**config.mk**
```make
export PLATFORM = ihp-sg13g2
export DESIGN_NAME = memwb_pipe_stage
export DESIGN_NICKNAME = d
export VERILOG_FILES = /design/src/rtl/memwb_pipe_stage_pkg.sv /design/src/rtl/memwb_pipe_stage_skid.sv /design/src/rtl/memwb_pipe_stage.sv
export SDC_FILE = /design/constraint.sdc
export NUM_CORES = 1
export LEC_CHECK = 0
export BUFFER_PORTS_ARGS = -buffer_cell sg13g2_buf_2
export CAP_MARGIN = 20
export CORE_UTILIZATION = 54
export DETAILED_ROUTE_END_ITERATION = 10
export PLACE_DENSITY = 0.84
export SLEW_MARGIN = 10
export SYNTH_ARGS = -nofsm -noshare
export SYNTH_HDL_FRONTEND = slang
export SYNTH_HIERARCHICAL = 1
export SYNTH_SLANG_ARGS = --single-unit
```
**constraint.sdc**
```tcl
create_clock -name clk -period 1.3 [get_ports clk]
set_clock_uncertainty 0.15 [all_clocks]
set_input_delay 0.26 -clock clk [delete_from_list [all_inputs] [get_ports clk]]
set_output_delay 0.26 -clock clk [all_outputs]
set_load 0.005 [all_outputs]
```
**src/rtl/memwb_pipe_stage_pkg.sv**
```systemverilog
// Shared types for the MEM/WB pipeline stage: core width constants, payload
// struct, skid-buffer state enum and a saturating-increment helper.
package memwb_pipe_stage_pkg;

  localparam int CORE_XLEN   = 32;
  localparam int CORE_REG_AW = 5;

  typedef enum logic [1:0] {
    EMPTY = 2'd0,
    ONE   = 2'd1,
    FULL  = 2'd2
  } memwb_state_e;

  typedef struct packed {
    logic [CORE_XLEN-1:0]   alu_out;
    logic [CORE_XLEN-1:0]   mem_out;
    logic [CORE_REG_AW-1:0] rd;
    logic                   mem_to_reg;
    logic                   write_enable;
  } memwb_payload_t;

  // Counters stick at all-ones instead of wrapping back to zero.
  function automatic logic [31:0] sat_inc(input logic [31:0] v, input logic en);
    sat_inc = (en && (v != 32'hFFFF_FFFF)) ? v + 32'd1 : v;
  endfunction

endpackage

```
**src/rtl/memwb_pipe_stage_skid.sv**
```systemverilog
// pipe_skid_buffer: two-entry valid/ready skid buffer, generic over payload type T.
// Handshake: a transfer happens on a rising edge where valid && ready; ready never depends on out_ready_i.
module pipe_skid_buffer
  import memwb_pipe_stage_pkg::*;
#(
  parameter type T = logic [7:0]
) (
  input  logic         clk_i,
  input  logic         rst_n_i,
  input  logic         flush_i,
  input  logic         in_valid_i,
  output logic         in_ready_o,
  input  T             in_data_i,
  output logic         out_valid_o,
  input  logic         out_ready_i,
  output T             out_data_o,
  output memwb_state_e state_o
);

  memwb_state_e state_q, state_d;
  T             main_q, main_d;
  T             skid_q, skid_d;
  logic         accept;
  logic         deliver;

  assign in_ready_o  = (state_q != FULL);
  assign out_valid_o = (state_q != EMPTY);
  assign out_data_o  = main_q;
  assign state_o     = state_q;

  assign accept  = in_valid_i && in_ready_o;
  assign deliver = out_valid_o && out_ready_i;

  always_comb begin
    state_d = state_q;
    main_d  = main_q;
    skid_d  = skid_q;
    if (flush_i) begin
      // Payload registers keep stale contents; only the state is cleared.
      state_d = EMPTY;
    end else begin
      unique case (state_q)
        EMPTY: begin
          if (accept) begin
            state_d = ONE;
            main_d  = in_data_i;
          end
        end
        ONE: begin
          if (accept && deliver) begin
            main_d = in_data_i;
          end else if (accept) begin
            state_d = FULL;
            skid_d  = in_data_i;
          end else if (deliver) begin
            state_d = EMPTY;
          end
        end
        FULL: begin
          if (deliver) begin
            state_d = ONE;
            main_d  = skid_q;
          end
        end
        default: state_d = EMPTY;
      endcase
    end
  end

  always_ff @(posedge clk_i or negedge rst_n_i) begin
    if (!rst_n_i) begin
      state_q <= EMPTY;
      main_q  <= '0;
      skid_q  <= '0;
    end else begin
      state_q <= state_d;
      main_q  <= main_d;
      skid_q  <= skid_d;
    end
  end

endmodule

```
**src/rtl/memwb_pipe_stage.sv**
```systemverilog
// MEM/WB pipeline stage: skid-buffered payload, qualified write strobe and write-back mux.
// Define MEMWB_PERF_EN to add the stall_cycles / retired performance counters.
module memwb_pipe_stage
  import memwb_pipe_stage_pkg::*;
#(
  parameter int XLEN   = CORE_XLEN,
  parameter int REG_AW = CORE_REG_AW
) (
  input  logic              clk,
  input  logic              reset,
  input  logic              flush,
  input  logic              in_valid,
  output logic              in_ready,
  input  logic [XLEN-1:0]   in_alu_out,
  input  logic [XLEN-1:0]   in_mem_out,
  input  logic [REG_AW-1:0] in_rd,
  input  logic              in_mem_to_reg,
  input  logic              in_write_enable,
  output logic              out_valid,
  input  logic              out_ready,
  output logic [XLEN-1:0]   out_alu_out,
  output logic [XLEN-1:0]   out_mem_out,
  output logic [REG_AW-1:0] out_rd,
  output logic              out_mem_to_reg,
  output logic              out_write_enable,
  output logic [XLEN-1:0]   out_wb_data
`ifdef MEMWB_PERF_EN
  ,
  output logic [31:0]       stall_cycles,
  output logic [31:0]       retired
`endif
);

  typedef struct packed {
    logic [XLEN-1:0]   alu_out;
    logic [XLEN-1:0]   mem_out;
    logic [REG_AW-1:0] rd;
    logic              mem_to_reg;
    logic              write_enable;
  } payload_t;

  payload_t     in_pl;
  payload_t     main_pl;
  memwb_state_e skid_state;

  assign in_pl.alu_out      = in_alu_out;
  assign in_pl.mem_out      = in_mem_out;
  assign in_pl.rd           = in_rd;
  assign in_pl.mem_to_reg   = in_mem_to_reg;
  assign in_pl.write_enable = in_write_enable;

  pipe_skid_buffer #(
    .T (payload_t)
  ) u_skid (
    .clk_i       (clk),
    .rst_n_i     (reset),
    .flush_i     (flush),
    .in_valid_i  (in_valid),
    .in_ready_o  (in_ready),
    .in_data_i   (in_pl),
    .out_valid_o (out_valid),
    .out_ready_i (out_ready),
    .out_data_o  (main_pl),
    .state_o     (skid_state)
  );

  assign out_alu_out    = main_pl.alu_out;
  assign out_mem_out    = main_pl.mem_out;
  assign out_rd         = main_pl.rd;
  assign out_mem_to_reg = main_pl.mem_to_reg;
  assign out_wb_data    = main_pl.mem_to_reg ? main_pl.mem_out : main_pl.alu_out;

  // A stale main entry or a write to x0 must never reach the register file.
  assign out_write_enable = (skid_state != EMPTY) && main_pl.write_enable &&
                            (main_pl.rd != '0);

`ifdef MEMWB_PERF_EN
  logic [31:0] stall_q, stall_d;
  logic [31:0] retired_q, retired_d;

  always_comb begin
    stall_d   = sat_inc(stall_q, in_valid && !in_ready);
    retired_d = sat_inc(retired_q, out_valid && out_ready && out_write_enable);
  end

  always_ff @(posedge clk or negedge reset) begin
    if (!reset) begin
      stall_q   <= '0;
      retired_q <= '0;
    end else begin
      stall_q   <= stall_d;
      retired_q <= retired_d;
    end
  end

  assign stall_cycles = stall_q;
  assign retired      = retired_q;
`endif

endmodule

```
Word-level counts from Yosys, hierarchy flattened
Index checks and enable logic that the tools add are counted.
{ "totals": {"reg_bits": 144, "input_bits": 76, "out_inout_bits": 105, "word_cells": 47} }
{ "op_classes": {"n_eq_ne": 10, "n_mux": 12, "n_bitwise": 2, "reduce_logical": 12} }
{ "ops": {"columns": ["cell", "count"], "rows": [
  ["$mux W71", 3],
  ["$pmux W71 S3", 1],
  ["$mux W32", 1],
  ["$mux W2", 6],
  ["$reduce_and A4 Y1", 2],
  ["$ne A2 B1 Y1 const B", 3],
  ["$ne A3 B2 Y1 const B", 2],
  ["$pmux W2 S3", 1],
  ["$logic_and A1 B1 Y1", 5],
  ["$reduce_and A5 Y1", 1],
  ["$reduce_bool A5 Y1", 1],
  ["$ne A4 B2 Y1 const B", 1],
  ["$ne A3 B3 Y1 const B", 1],
  ["$reduce_bool A3 Y1", 1],
  ["$eq A2 B1 Y1 const B", 1],
  ["$eq A2 B2 Y1 const B", 1],
  ["$logic_not A2 Y1", 1],
  ["$ne A2 B2 Y1 const B", 1],
  ["$not A1 Y1", 2],
  ["$reduce_bool A2 Y1", 1]
]} }

Depth between registers and ports, before layout
Gate-level depths: netlist (run 1).
{ "logic_depth": {"word_depth": 7, "ltp_mapped": 6, "ltp_nobuf": 4} }

Hierarchy
The synthesis (run 1) kept the hierarchy.
{ "modules_own_cells": {"columns": ["mod", "instances", "cells_each", "area_per_inst_um2", "seq_area_each_um2"], "rows": [
  ["pipe_skid_buffer", 1, 398, 11704.7, 7054.4],
  ["memwb_pipe_stage", 1, 40, 800.2, 0.0]
]} }

Worst setup path before layout (run 1)
OpenSTA, ideal clock, no wires.
{ "synth_path": {"path_kind": "input to register", "startpoint": "in in_valid", "endpoint": "reg u_skid.main_q (netlist bit u_skid/out_data_o[1])", "setup_ns": 0.122, "arrival_ns": 0.908, "required_time_ns": 1.028, "setup_slack_ns": 0.120, "stages": 6, "n_path_buf": 2, "cell_sequence": "nor2b_2 o21ai_1 a21oi_2 buf_16 buf_16 mux2_1"} }
{ "synth_between": {"elab_chain_cells": 4, "elab_cells_between_ends": 5, "classes_between": "eq/ne: 2; reduce/logical: 3"} }
{ "synth_lines": {"columns": ["item", "line", "text"], "rows": [
  ["start: declaration", "memwb_pipe_stage.sv:12", "input logic in_valid,"],
  ["$logic_and A1 B1 Y1 (*)", "memwb_pipe_stage_skid.sv:31", "assign accept = in_valid_i && in_ready_o;"],
  ["$logic_and A1 B1 Y1", "memwb_pipe_stage_skid.sv:50", "if (accept && deliver) begin"],
  ["$ne A2 B1 Y1 (no line)", null, null],
  ["$reduce_and A5 Y1 (no line) (*)", null, null],
  ["end signal: assignment", "memwb_pipe_stage_skid.sv:77", "main_q <= main_d;"],
  ["end: declaration", "memwb_pipe_stage_skid.sv:21", "T main_q, main_d;"]
]} }
Mark *: on every way between the ends. The rest lies on a longest branch, timed or not.
A chain may end at the register's enable or synchronous reset.

Worst setup path after layout (run 1)
{ "layout_path": {"startpoint": "reg u_skid.main_q (netlist bit u_skid/out_data_o[1])", "endpoint": "out out_wb_data[24]"} }
{ "layout_between": {"elab_chain_cells": 1} }
{ "layout_lines": {"columns": ["item", "line", "text"], "rows": [
  ["$mux W32", "memwb_pipe_stage.sv:71", "assign out_wb_data = main_pl.mem_to_reg ? main_pl.mem_out : main_pl.alu_out;"],
  ["end: declaration", "memwb_pipe_stage.sv:26", "output logic [XLEN-1:0] out_wb_data"]
]} }
Every way passes these cells.

==> flow_results.org, run 1 <==
** Setup path
- The startpoint identified for the worst register-to-register timing path is u_skid/state_o[1].
- The worst setup path is captured at a primary output.
- The number of cells on the worst reg-to-reg path is 8.
- Startpoint kind of the worst setup timing path :: flop
- For this run, the slowest stage of the critical path takes 0.20 ns.
- Worst Setup SP :: u_skid/out_data_o[1]
- Data on the critical path arrives at its endpoint at 1.05 ns.
- In this run the number of cells on the critical path is 4.
- Critical R2R Capture :: u_skid/out_data_o[68]
- Startpoint-to-endpoint class of the critical path :: reg2out
- The critical path goes through buf_8 > buf_16 > mux2_1 > buf_2.
- Cell type of the slowest stage on the worst timing path :: sg13g2_dfrbpq_2
- In this run the worst path has a maximum fanout of 8.
- R2R setup slack :: -0.11 ns
- Buf/Inv on CP :: 3
- On the critical path the largest part of the delay comes from buffers and inverters.
- WP data required :: 0.89 ns
- Termination of the worst setup path :: out_wb_data[24]

** Routing
- Count of vias placed by the detailed router :: 5004
- Drt drc :: 0
- Summed over all layers, the routed wires come to 28.60 mm.
- Wire length per cell :: 34.50 µm
- In the routed layout, each cell is associated on average with a via count of 6.036.
- The count of nets left with antenna violations once routing finished came out at 0.
- The first detailed-routing pass took 5 iterations.
- Initial DRC count :: 260

** Clock tree
- Deepest clock path buffer count :: 3
- Total CTS buffers :: 49
- CTS placed an instance of sg13g2_buf_8 at the clock tree root.
- TritonCTS built the clock tree.
- H-tree depth :: 5
- Clock sink count :: 144
- After clock tree synthesis, the clock-pin slew on the worst setup and hold paths is 0.02 ns.
- Clock latency at the later pin of the worst-skew pair :: 0.38 ns

** Logic synthesis
- Leading cell types by total area after synthesis :: sg13g2_dfrbpq_1, sg13g2_mux2_1, sg13g2_buf_16, sg13g2_buf_8, sg13g2_buf_2
- Cell Area, Synth :: 12500 µm²
- The number of nets handed over by synthesis was 514.
- Synthesis produced a netlist whose cell count is 438.
- A synthesized cell averages 28.55 µm².
- Share of Yosys cell area claimed by the top area cell type :: 0.5641
- For this run, the register share of the synthesized area comes to 0.5641.
- Among all flip-flop cells after synthesis, the most frequent one is sg13g2_dfrbpq_1.
- Number of flip-flops and latches in the synthesized netlist :: 144
- Synthesis instantiated 19 different standard cells from the library.
- The synthesized design spends more area on one cell type than any other, namely sg13g2_dfrbpq_1.
- During synthesis, Yosys emitted a total of 4 warnings.
- Top post-synthesis cells by count :: sg13g2_mux2_1, sg13g2_dfrbpq_1, sg13g2_buf_16
- sg13g2_mux2_1 is the most common cell in the netlist.

** Timing
- Setup tns final :: -6.804 ns
- The number of hold violations in the final report was 0.
- The max-slew violation count was 0.
- Final period utilization :: 1.125
- Setup repair after global routing could not meet its margin everywhere.
- Worst setup margin :: -0.1619 ns
- At the pin with the least slew margin, the transition time is 0.2371 ns.
- Setup violations remaining at the end of the flow were counted as 96.
- Clock period minus final worst setup slack :: 1.462 ns
- Number of max-fanout violations in the final report :: 1
- Relative slew margins :: 0.9054
- Static timing analysis puts the maximum clock frequency at 0.6840 GHz.

** GRT
- Antenna violations before repair :: 0
- The first global-routing pass estimated 40.84 mm of wire.
- GRT Util Overall :: 0.1046
- Number of global-route vias before repair :: 5416
- Remaining global-route overflow :: 0
- Maximum number of pins on one net before global-route repair :: 17

** Die
- From bottom edge to top edge, the die measures 187.2 µm.
- Initial core utilization :: 0.5592
- Core Area :: 22360 µm²
- Number of tapcells :: 0
- During I/O placement, the number of pins put on the boundary was 181.
- Die area :: 35030 µm²
- Standard-cell row count :: 39
- The die is 187.2 µm wide.

** Pwr
- Across the VDD grid, the largest voltage drop is 7.738 mV.
- Power spread over the standard cell area amounts to 866.6 nW/µm².
- Reg power frac :: 0.502
- Switching share of power :: 0.1891
- Power share of the clock group :: 0.341
- Power share of the combinational group :: 0.157
- Leak pwr :: 496.2 nW
- Summed over all nets, the switching power comes to 0.002956 W.
- The completed layout was analyzed and its total power is 0.01563 W.
- Design internal power :: 0.01267 W

** Place
- Timing analysis after detailed placement gives a worst setup slack of -0.1190 ns.
- Detailed placer's ending HPWL :: 18.28 mm
- Routability-driven placement finished with a final weighted congestion of 0.5561.
- Port bufs :: 180

** Final layout
- The layout has 687 filler cells.
- Of the cells placed in the final design, the portion with a size suffix greater than 1 is 0.3691.
- From synthesis to final layout, the design area changed by 44.22%.
- Final-stage net count :: 891
- The number of antenna diodes in the final layout is 0.

** Worst hold path
- The path class of the tightest hold or removal check is in2reg.

** Run status
- Run status :: complete, but fails checks
- The checks that failed: max-fanout violations, negative setup slack.

** Run
- Max-capacitance violation count :: 0
## registers in the layout, summed over array words and instances, names as in the netlist
name	cells
u_skid/out_data_o	71
u_skid/skid_q	71
u_skid/state_o	2
## layout by cell type (no fill, tap or decap)
master                  n
sg13g2_dfrbpq_1       141
sg13g2_buf_8           59
sg13g2_nor4_2           1
sg13g2_buf_1           39
sg13g2_dfrbpq_2         3
sg13g2_nor2b_1          1
sg13g2_buf_16          34
sg13g2_a21oi_2          2
sg13g2_nor2_1           1
sg13g2_o21ai_1          3
sg13g2_nand2_2          2
sg13g2_buf_4            4
sg13g2_or2_1            2
sg13g2_inv_4            1
sg13g2_mux2_1         242
sg13g2_and2_1           2
sg13g2_mux2_2           3
sg13g2_nor2_2           1
sg13g2_a21oi_1          2
sg13g2_inv_1           17
sg13g2_dlygate4sd3_1   72
sg13g2_nor2b_2          1
sg13g2_nand2_1          1
sg13g2_buf_2          195
## routing by layer
| layer | wire, µm | vias to the layer above | GRT usage |
|---|---|---|---|
| Metal5 | 0 | - | 0 |
| Metal4 | 707 | 0 | 0.001027 |
| Metal3 | 11600 | 92 | 0.1541 |
| Metal2 | 16300 | 2428 | 0.2763 |
| Metal1 | - | 2484 | - |
## tightest hold or removal path, delay by kind of cell
kind	cells	cell delay [ns]
buf+inv	2	0.14
simple gates	1	0.10
compound gates	1	0.04
## cell type report
type	instances	area (µm²)	share of cell area
timing repair buffer	354	4716	0.2615
sequential	144	7060	0.3914
inverter	2	16.33	0.0009054
clock inverter	16	87.09	0.004829
multi-input combinational	264	4652	0.2579
clock buffer	49	1504	0.08340
## stage by stage
step                  util  hold slack, ns  instances  cell area, µm²
floorplan                -          0.1486        438           12500
global placement    0.6417          0.1580        664           14350
detailed placement  0.6417          0.1591        664           14350
CTS                 0.7785         0.01566        812           17410
global route        0.8066         0.03273        829           18040
finish              0.8066         0.05187        829           18040
## cells by family after synthesis
family                 Yosys count  share of synthesized area
AO/OA/AOI/OAI                    7                   0.005514
buffers and inverters           30                    0.06573
flip-flops                     144                     0.5641
multiplexers                   245                     0.3559
AND/OR/NAND/NOR                 12                   0.008706
## power groups by stage
stage / registers (W) / logic [W] / clock network [W]
5_1_grt: 0.00793 / 0.00264 / 0.00556
2_1_floorplan: 0.00771 / 0.00124 / 0
3_5_place_dp: 0.00785 / 0.00207 / 0
3_3_place_gp: 0.00780 / 0.00201 / 0
6_report: 0.00785 / 0.00246 / 0.00532
4_1_cts: 0.00782 / 0.00232 / 0.00533
## timing repair
action	in CTS	in global routing
setup buffers	11	17
setup endpoints to repair	52	151
hold endpoints to repair	74	0
gates resized for setup	31	35
hold buffers	72	0
pin swaps	3	4
## how the worst min path moves through the flow
stage,startpoint,to,cells past startpoint
after floorplan,u_skid/skid_q[10],u_skid/skid_q[10],1
after global routing,out_ready,u_skid/state_o[1],4
after detailed placement,u_skid/skid_q[70],u_skid/skid_q[70],1
after global placement,u_skid/skid_q[46],u_skid/skid_q[46],1
final,out_ready,u_skid/state_o[1],4
after CTS,out_ready,u_skid/state_o[1],4
(Power assumes the default switching activity.)
==> run 2: changes to the inputs <==
--- a/config.mk
+++ b/config.mk
@@ -10,6 +10,7 @@
 export CORE_UTILIZATION = 54
 export DETAILED_ROUTE_END_ITERATION = 10
 export PLACE_DENSITY = 0.84
+export SKIP_CTS_REPAIR_TIMING = 1
 export SLEW_MARGIN = 10
 export SYNTH_ARGS = -nofsm -noshare
 export SYNTH_HDL_FRONTEND = slang
==> flow_results.org, run 2 (synthesized netlist as in run 1, its figures left out) <==
** Run status
- Run status :: complete, but fails checks
- Failing checks :: max-fanout violations, negative setup slack

** Pwr
- IR Drop Worst-Case VDD :: 6.757 mV
- In this run the power density over the cells is 884.1 nW/µm².
- For this design the static power due to leakage is 513.0 nW.
- Power comes to 0.01556 W.

** Die
- Number of tapcells :: 0
- Die area :: 35030 µm²
- Measured along the y axis, the die boundary spans 187.2 µm.
- During I/O placement, the number of pins put on the boundary was 181.
- Initial core utilization :: 0.5592
- Standard-cell row count :: 39
- From left edge to right edge, the die measures 187.2 µm.
- Core Area :: 22360 µm²

** Routing
- Count of vias placed by the detailed router :: 4879
- Initial DRC count :: 261
- In the detailed route, the total length drawn on Metal4 is 510 µm.
- For this run, design rule violations remaining after detail routing come to 0.
- The count of nets left with antenna violations once routing finished came out at 0.
- Metal3 Wirelength :: 11.33 mm
- For this run, the detailed router's first-pass iteration total came to 4.
- Summed over all layers, the routed wires come to 27.67 mm.
- After detailed routing, the average wire length per cell comes to 33.99 µm.
- Total routed wire length on the Metal2 layer :: 15.83 mm
- Using the TritonRoute via totals, the vias-per-cell ratio works out to 5.994.

** Place
- Detailed placer's ending HPWL :: 18.28 mm
- Including well taps, the total number of placed cells is 664.
- Buffers placed on the I/O ports in this run total 180.
- Summing all placed instances gives a cell area of 14350 µm².
- OpenSTA, run right after detailed placement, puts the worst setup slack at -0.1190 ns.
- At the end of routability-driven placement, the weighted congestion stood at 0.5561.

** Clock tree
- Clock-pin slew was measured on the worst setup and hold paths at 0.03 ns.
- TritonCTS built the clock tree.
- The H-tree generated during clock tree synthesis spans 5 levels.
- Total CTS buffers :: 49
- Clock tree synthesis selected as its root buffer the cell sg13g2_buf_8.
- Clock latency at the later pin of the worst-skew pair :: 0.38 ns
- Deepest clock path buffer count :: 3
- Clock sink count :: 144

** Setup path
- In this run the worst path has a maximum fanout of 5.
- The worst setup path is captured at a primary output.
- At the worst endpoint, the arrival time is 1.02 ns.
- Worst Setup SP :: u_skid/out_data_o[1]
- WP data required :: 0.89 ns
- In this run the worst setup path terminates at out_wb_data[12].
- Critical R2R Capture :: u_skid/out_data_o[32]
- Setup slack on the worst reg-to-reg path comes out at -0.03 ns.
- Number of cells traversed by the worst register-to-register path :: 7
- Startpoint kind of the worst setup timing path :: flop
- Startpoint-to-endpoint class of the critical path :: reg2out
- Worst R2R Start :: u_skid/state_o[1]

** Final layout
- From synthesis to final layout, the design area changed by 40.77%.
- Leaving out fill and tap cells, the most frequent cell in the layout is sg13g2_mux2_1.
- Final-stage net count :: 876
- For this run, the number of standard cells in the final layout without fillers is 814.
- The library cells used most frequently in the layout, excluding fill and tap cells, are sg13g2_mux2_1, sg13g2_buf_2, sg13g2_dfrbpq_1.
- The repair_antennas step left the layout with diodes totalling 0.
- Of the cells placed in the final design, the portion with a size suffix greater than 1 is 0.3686.
- Final non-filler cell area :: 17600 µm²

** GRT
- Entering global routing, the biggest net connects 17 pins.
- Remaining global-route overflow :: 0
- The via count of the first global-routing pass was 5036.
- Across every metal layer, demand over resource in global routing totals 0.09442.
- The first global-routing pass estimated 36.92 mm of wire.
- Antenna violations before repair :: 0

** Timing
- The tightest hold path in the finished design has a slack of 0.02620 ns.
- Across all setup checks in the final design, the least slack found is -0.1345 ns.
- Number of max-fanout violations in the final report :: 1
- Setup violations, final :: 59
- Relative slew margins :: 0.9040
- Slew at the pin closest to its max-slew limit :: 0.2406 ns
- The number of hold violations in the final report is 0.
- Highest achievable clock rate :: 0.6971 GHz
- Counting I/O delays and the setup requirement, the final critical path takes 1.435 ns.
- The max-slew violation count is 0.
- Of the available clock period, the critical path in the final layout requires 1.103.
- Setup repair after global routing missed its margin :: yes

** Run
- Max-capacitance violation count :: 0

** Worst hold path
- The path class of the tightest hold or removal check is in2reg.
## run 2: cell count changes in the layout (fill, tap and decap cells not counted)
cell            delta
sg13g2_buf_2       +2
sg13g2_a21oi_2     -1
sg13g2_buf_4       -1
sg13g2_buf_16     -10
sg13g2_nor4_1      +1
sg13g2_buf_8       +5
sg13g2_inv_4       -1
sg13g2_buf_1      -11
sg13g2_inv_2       +1
sg13g2_nor4_2      -1
sg13g2_a21oi_1     +1
## run 2: critical path, cell delays in order (launching register included)
cell and delay [ns]:
sg13g2_dfrbpq_2 0.20, sg13g2_buf_2 0.11, sg13g2_buf_8 0.09, sg13g2_mux2_1 0.17, sg13g2_buf_2 0.09
## run 2: layout make-up
class                      instances  area [µm²]
inverter                           2       12.70
timing repair buffer             339        4304
multi-input combinational        264        4636
clock inverter                    16       87.09
fill                             713        4757
sequential                       144        7060
clock buffer                      49        1504
## run 2: how the worst min path moves through the flow
stage                           start           endpoint  slack [ns]  cells after the start
floorplan           u_skid/skid_q[10]  u_skid/skid_q[10]        0.15                      1
global placement    u_skid/skid_q[46]  u_skid/skid_q[46]        0.16                      1
detailed placement  u_skid/skid_q[70]  u_skid/skid_q[70]        0.16                      1
CTS                             flush  u_skid/state_o[0]       -0.13                      2
global route                 in_valid  u_skid/state_o[1]        0.02                      4
finish                      out_ready  u_skid/state_o[1]        0.03                      4
## run 2: metal layers
layer | up-vias | share of wire | GRT usage
Metal1 | 2458 | - | -
Metal2 | 2347 | 0.57 | 0.2346
Metal3 | 74 | 0.41 | 0.1506
Metal4 | 0 | 0.018 | 0.001027
Metal5 | - | 0 | 0
## run 2: report_power, final
part	switching [W]	total, W	internal, W
Clock	0.00163	0.00531	0.00368
Combinational	0.000808	0.00241	0.00160
Sequential	0.000481	0.00784	0.00736
## run 2: through the flow
stage / util / TNS (ns)
4_1_cts: 0.7128 / -7.120
6_report: 0.7872 / -3.863
3_3_place_gp: 0.6417 / -2.453
3_5_place_dp: 0.6417 / -6.808
5_1_grt: 0.7872 / -7.409
2_1_floorplan: - / 0
==> run 3: changes to the inputs <==
--- a/config.mk
+++ b/config.mk
@@ -9,7 +9,7 @@
 export CAP_MARGIN = 20
 export CORE_UTILIZATION = 54
 export DETAILED_ROUTE_END_ITERATION = 10
-export PLACE_DENSITY = 0.84
+export PLACE_DENSITY = 0.82
 export SKIP_CTS_REPAIR_TIMING = 1
 export SLEW_MARGIN = 10
 export SYNTH_ARGS = -nofsm -noshare
==> flow_results.org, run 3 (synthesized netlist as in run 1, its figures left out) <==
** Run status
- Run status :: complete, but fails checks
- The checks that failed: max-fanout violations, negative setup slack.

** Setup path
- In this run the worst setup path begins at u_skid/out_data_o[1].
- Along the worst path, the maximum fanout reaches 5.
- Cell type of the slowest stage on the worst timing path :: sg13g2_dfrbpq_2
- The critical path crosses 4 cells after its start point.
- At the worst endpoint, the arrival time is 1.03 ns.
- Walking the worst path, the cells encountered are buf_1 > buf_8 > mux2_1 > buf_2.
- Buf/Inv on CP :: 3
- Critical R2R Capture :: u_skid/out_data_o[33]
- The largest single stage delay on the critical path is 0.22 ns.
- Setup slack on the worst reg-to-reg path comes out at -0.05 ns.
- Worst R2R Start :: u_skid/state_o[1]
- Number of cells traversed by the worst register-to-register path :: 8
- Among cell families on the critical path, the largest total delay comes from buffers and inverters.
- Startpoint-to-endpoint class of the critical path :: reg2out
- Termination of the worst setup path :: out_wb_data[22]
- WP data required :: 0.89 ns
- STA classifies the critical path startpoint as a flop.
- Kind of end point of the critical path :: primary output

** Die
- The floorplan has 39 rows.
- The initial utilization of the core area, before any placement, comes to 0.5592.
- The floorplan step defined a die boundary enclosing 35030 µm².
- The floorplan step set the die width to 187.2 µm.
- In this run the count of I/O pins placed on the die edge is 181.
- Core Area :: 22360 µm²
- Number of tapcells :: 0
- Overall die height :: 187.2 µm

** Place
- The HPWL after detailed placement is 18.44 mm.
- Input and output buffers added on the ports amount to 180.
- Dpl cells :: 668
- Before CTS, the worst setup slack after placement is -0.09287 ns.
- Final weighted congestion in routability-driven placement :: 0.5426

** Clock tree
- No sink is reached through more buffers than the 3 on the longest clock path.
- CTS built an H-tree with a depth of 5.
- Clock tree from TritonCTS :: built
- Clock tree synthesis inserted a total of 49 buffers.
- Root Driver :: sg13g2_buf_8
- Clock-pin slew was measured on the worst setup and hold paths at 0.03 ns.
- The later pin in the worst-skew pair is clocked with a latency of 0.37 ns.
- Clock sink count :: 144

** GRT
- The first global-routing pass estimated 36.27 mm of wire.
- The via count of the first global-routing pass was 5013.
- Antenna violations before repair :: 0
- GRT Util Overall :: 0.09246
- After global routing the overflow that remains totals 0.
- Entering global routing, the biggest net connects 17 pins.

** Timing
- Based on the critical path, the design can be clocked at up to 0.6953 GHz.
- Count of endpoints failing hold in the final timing report :: 0
- Max Slew Vio Count :: 0
- In the finished design, the share of the clock period the worst path needs comes to 1.106.
- Headroom to the max-slew limit came out at 0.9029.
- Setup violations remaining at the end of the flow were counted as 66.
- Slew at the pin closest to its max-slew limit :: 0.2434 ns
- After layout, the worst setup slack is -0.1382 ns.
- Hold is met by 0.01910 ns.
- Setup repair after global routing could not meet its margin everywhere.
- The number of max-fanout violations in the final report was 1.
- The worst path in the final design needs a cycle of 1.438 ns, including I/O delays and setup.

** Routing
- The detailed router finished its first iteration with 286 violations.
- For this block, wires on Metal2 add up to 15.85 mm.
- After detailed routing, the average wire length per cell comes to 32.69 µm.
- Count of vias placed by the detailed router :: 5014
- Antenna-violating nets left :: 0
- Wire segments on Metal4 add up to 392 µm in the final route.
- Detailed routing placed a total of 11.09 mm of wire on Metal3.
- In the routed design, unresolved DRC markers number 0.
- Vias/cell :: 5.998
- For this block, the routed nets add up to 27.33 mm of wire.
- The pre-antenna-repair detailed-routing pass consisted of 4 iterations.

** Worst hold path
- The startpoint identified for the worst hold timing path is flush.
- Worst hold path class :: in2reg

** Final layout
- Leaving out fill and tap cells, the most frequent cell in the layout is sg13g2_mux2_1.
- Fraction of layout instances using a drive strength above 1 :: 0.3636
- Count of antenna diodes in the layout :: 0
- The area growth from synthesis to layout is 41.98%.
- The top cell types in the final layout, fill and taps aside, are sg13g2_mux2_1, sg13g2_buf_2, sg13g2_dfrbpq_1.
- Final non-filler cell total :: 836
- Final core utilization :: 0.7940
- The net count of the finished layout is 898.
- Storage cell area :: 7060 µm²
- Fillers :: 707
- Summing all multi-input logic gate instances after layout gives 4636 µm².

** Run
- Across the run, the number of max-cap violations was 0.

** Pwr
- The worst-case IR drop observed on VDD is 9.042 mV.
- For this design the ratio of total power to cell area is 875.2 nW/µm².
- Summed over all cells, the static leakage comes to 503.3 nW.
run 3: report_power, final:
group | internal, W | switching [W] | total, W
clock | 0.00368 | 0.00160 | 0.00528
sequential | 0.00736 | 0.000473 | 0.00784
combinational | 0.00162 | 0.000804 | 0.00242
total | 0.0127 | 0.00288 | 0.0155
run 3: per-stage QoR:
step / TNS, ns / instance area, µm² / total power (W)
floorplan: 0 / 12500 / 0.008951
global placement: -1.648 / 14360 / 0.009833
CTS: -6.425 / 15950 / 0.01523
global route: -11.64 / 17750 / 0.01605
finish: -4.385 / 17750 / 0.01554
detailed placement: -4.878 / 14360 / 0.009934
run 3: layer usage:
layer	GRT usage	part of all wire	vias to the layer above
Metal5	0	0	-
Metal1	-	-	2490
Metal2	0.2358	0.58	2459
Metal4	0	0.014	0
Metal3	0.1436	0.41	65
run 3: how the worst min path moves through the flow:
stage	end	depth (start not counted)
after floorplan	u_skid/skid_q[10]	1
after global placement	u_skid/skid_q[19]	1
after detailed placement	u_skid/skid_q[56]	1
after CTS	u_skid/state_o[0]	2
after global routing	u_skid/skid_q[26]	2
final	u_skid/state_o[1]	3
run 3: tightest hold or removal path, stage by stage:
cell and delay (ns):
sg13g2_buf_2 0.08, sg13g2_or2_1 0.12, sg13g2_a21oi_1 0.05
run 3: area by class of cell:
cell class,count,area share
clock buffer,49,0.08472
inverter,2,0.0007154
timing repair buffer,361,0.2509
multi-input combinational,264,0.2611
sequential,144,0.3976
clock inverter,16,0.004905
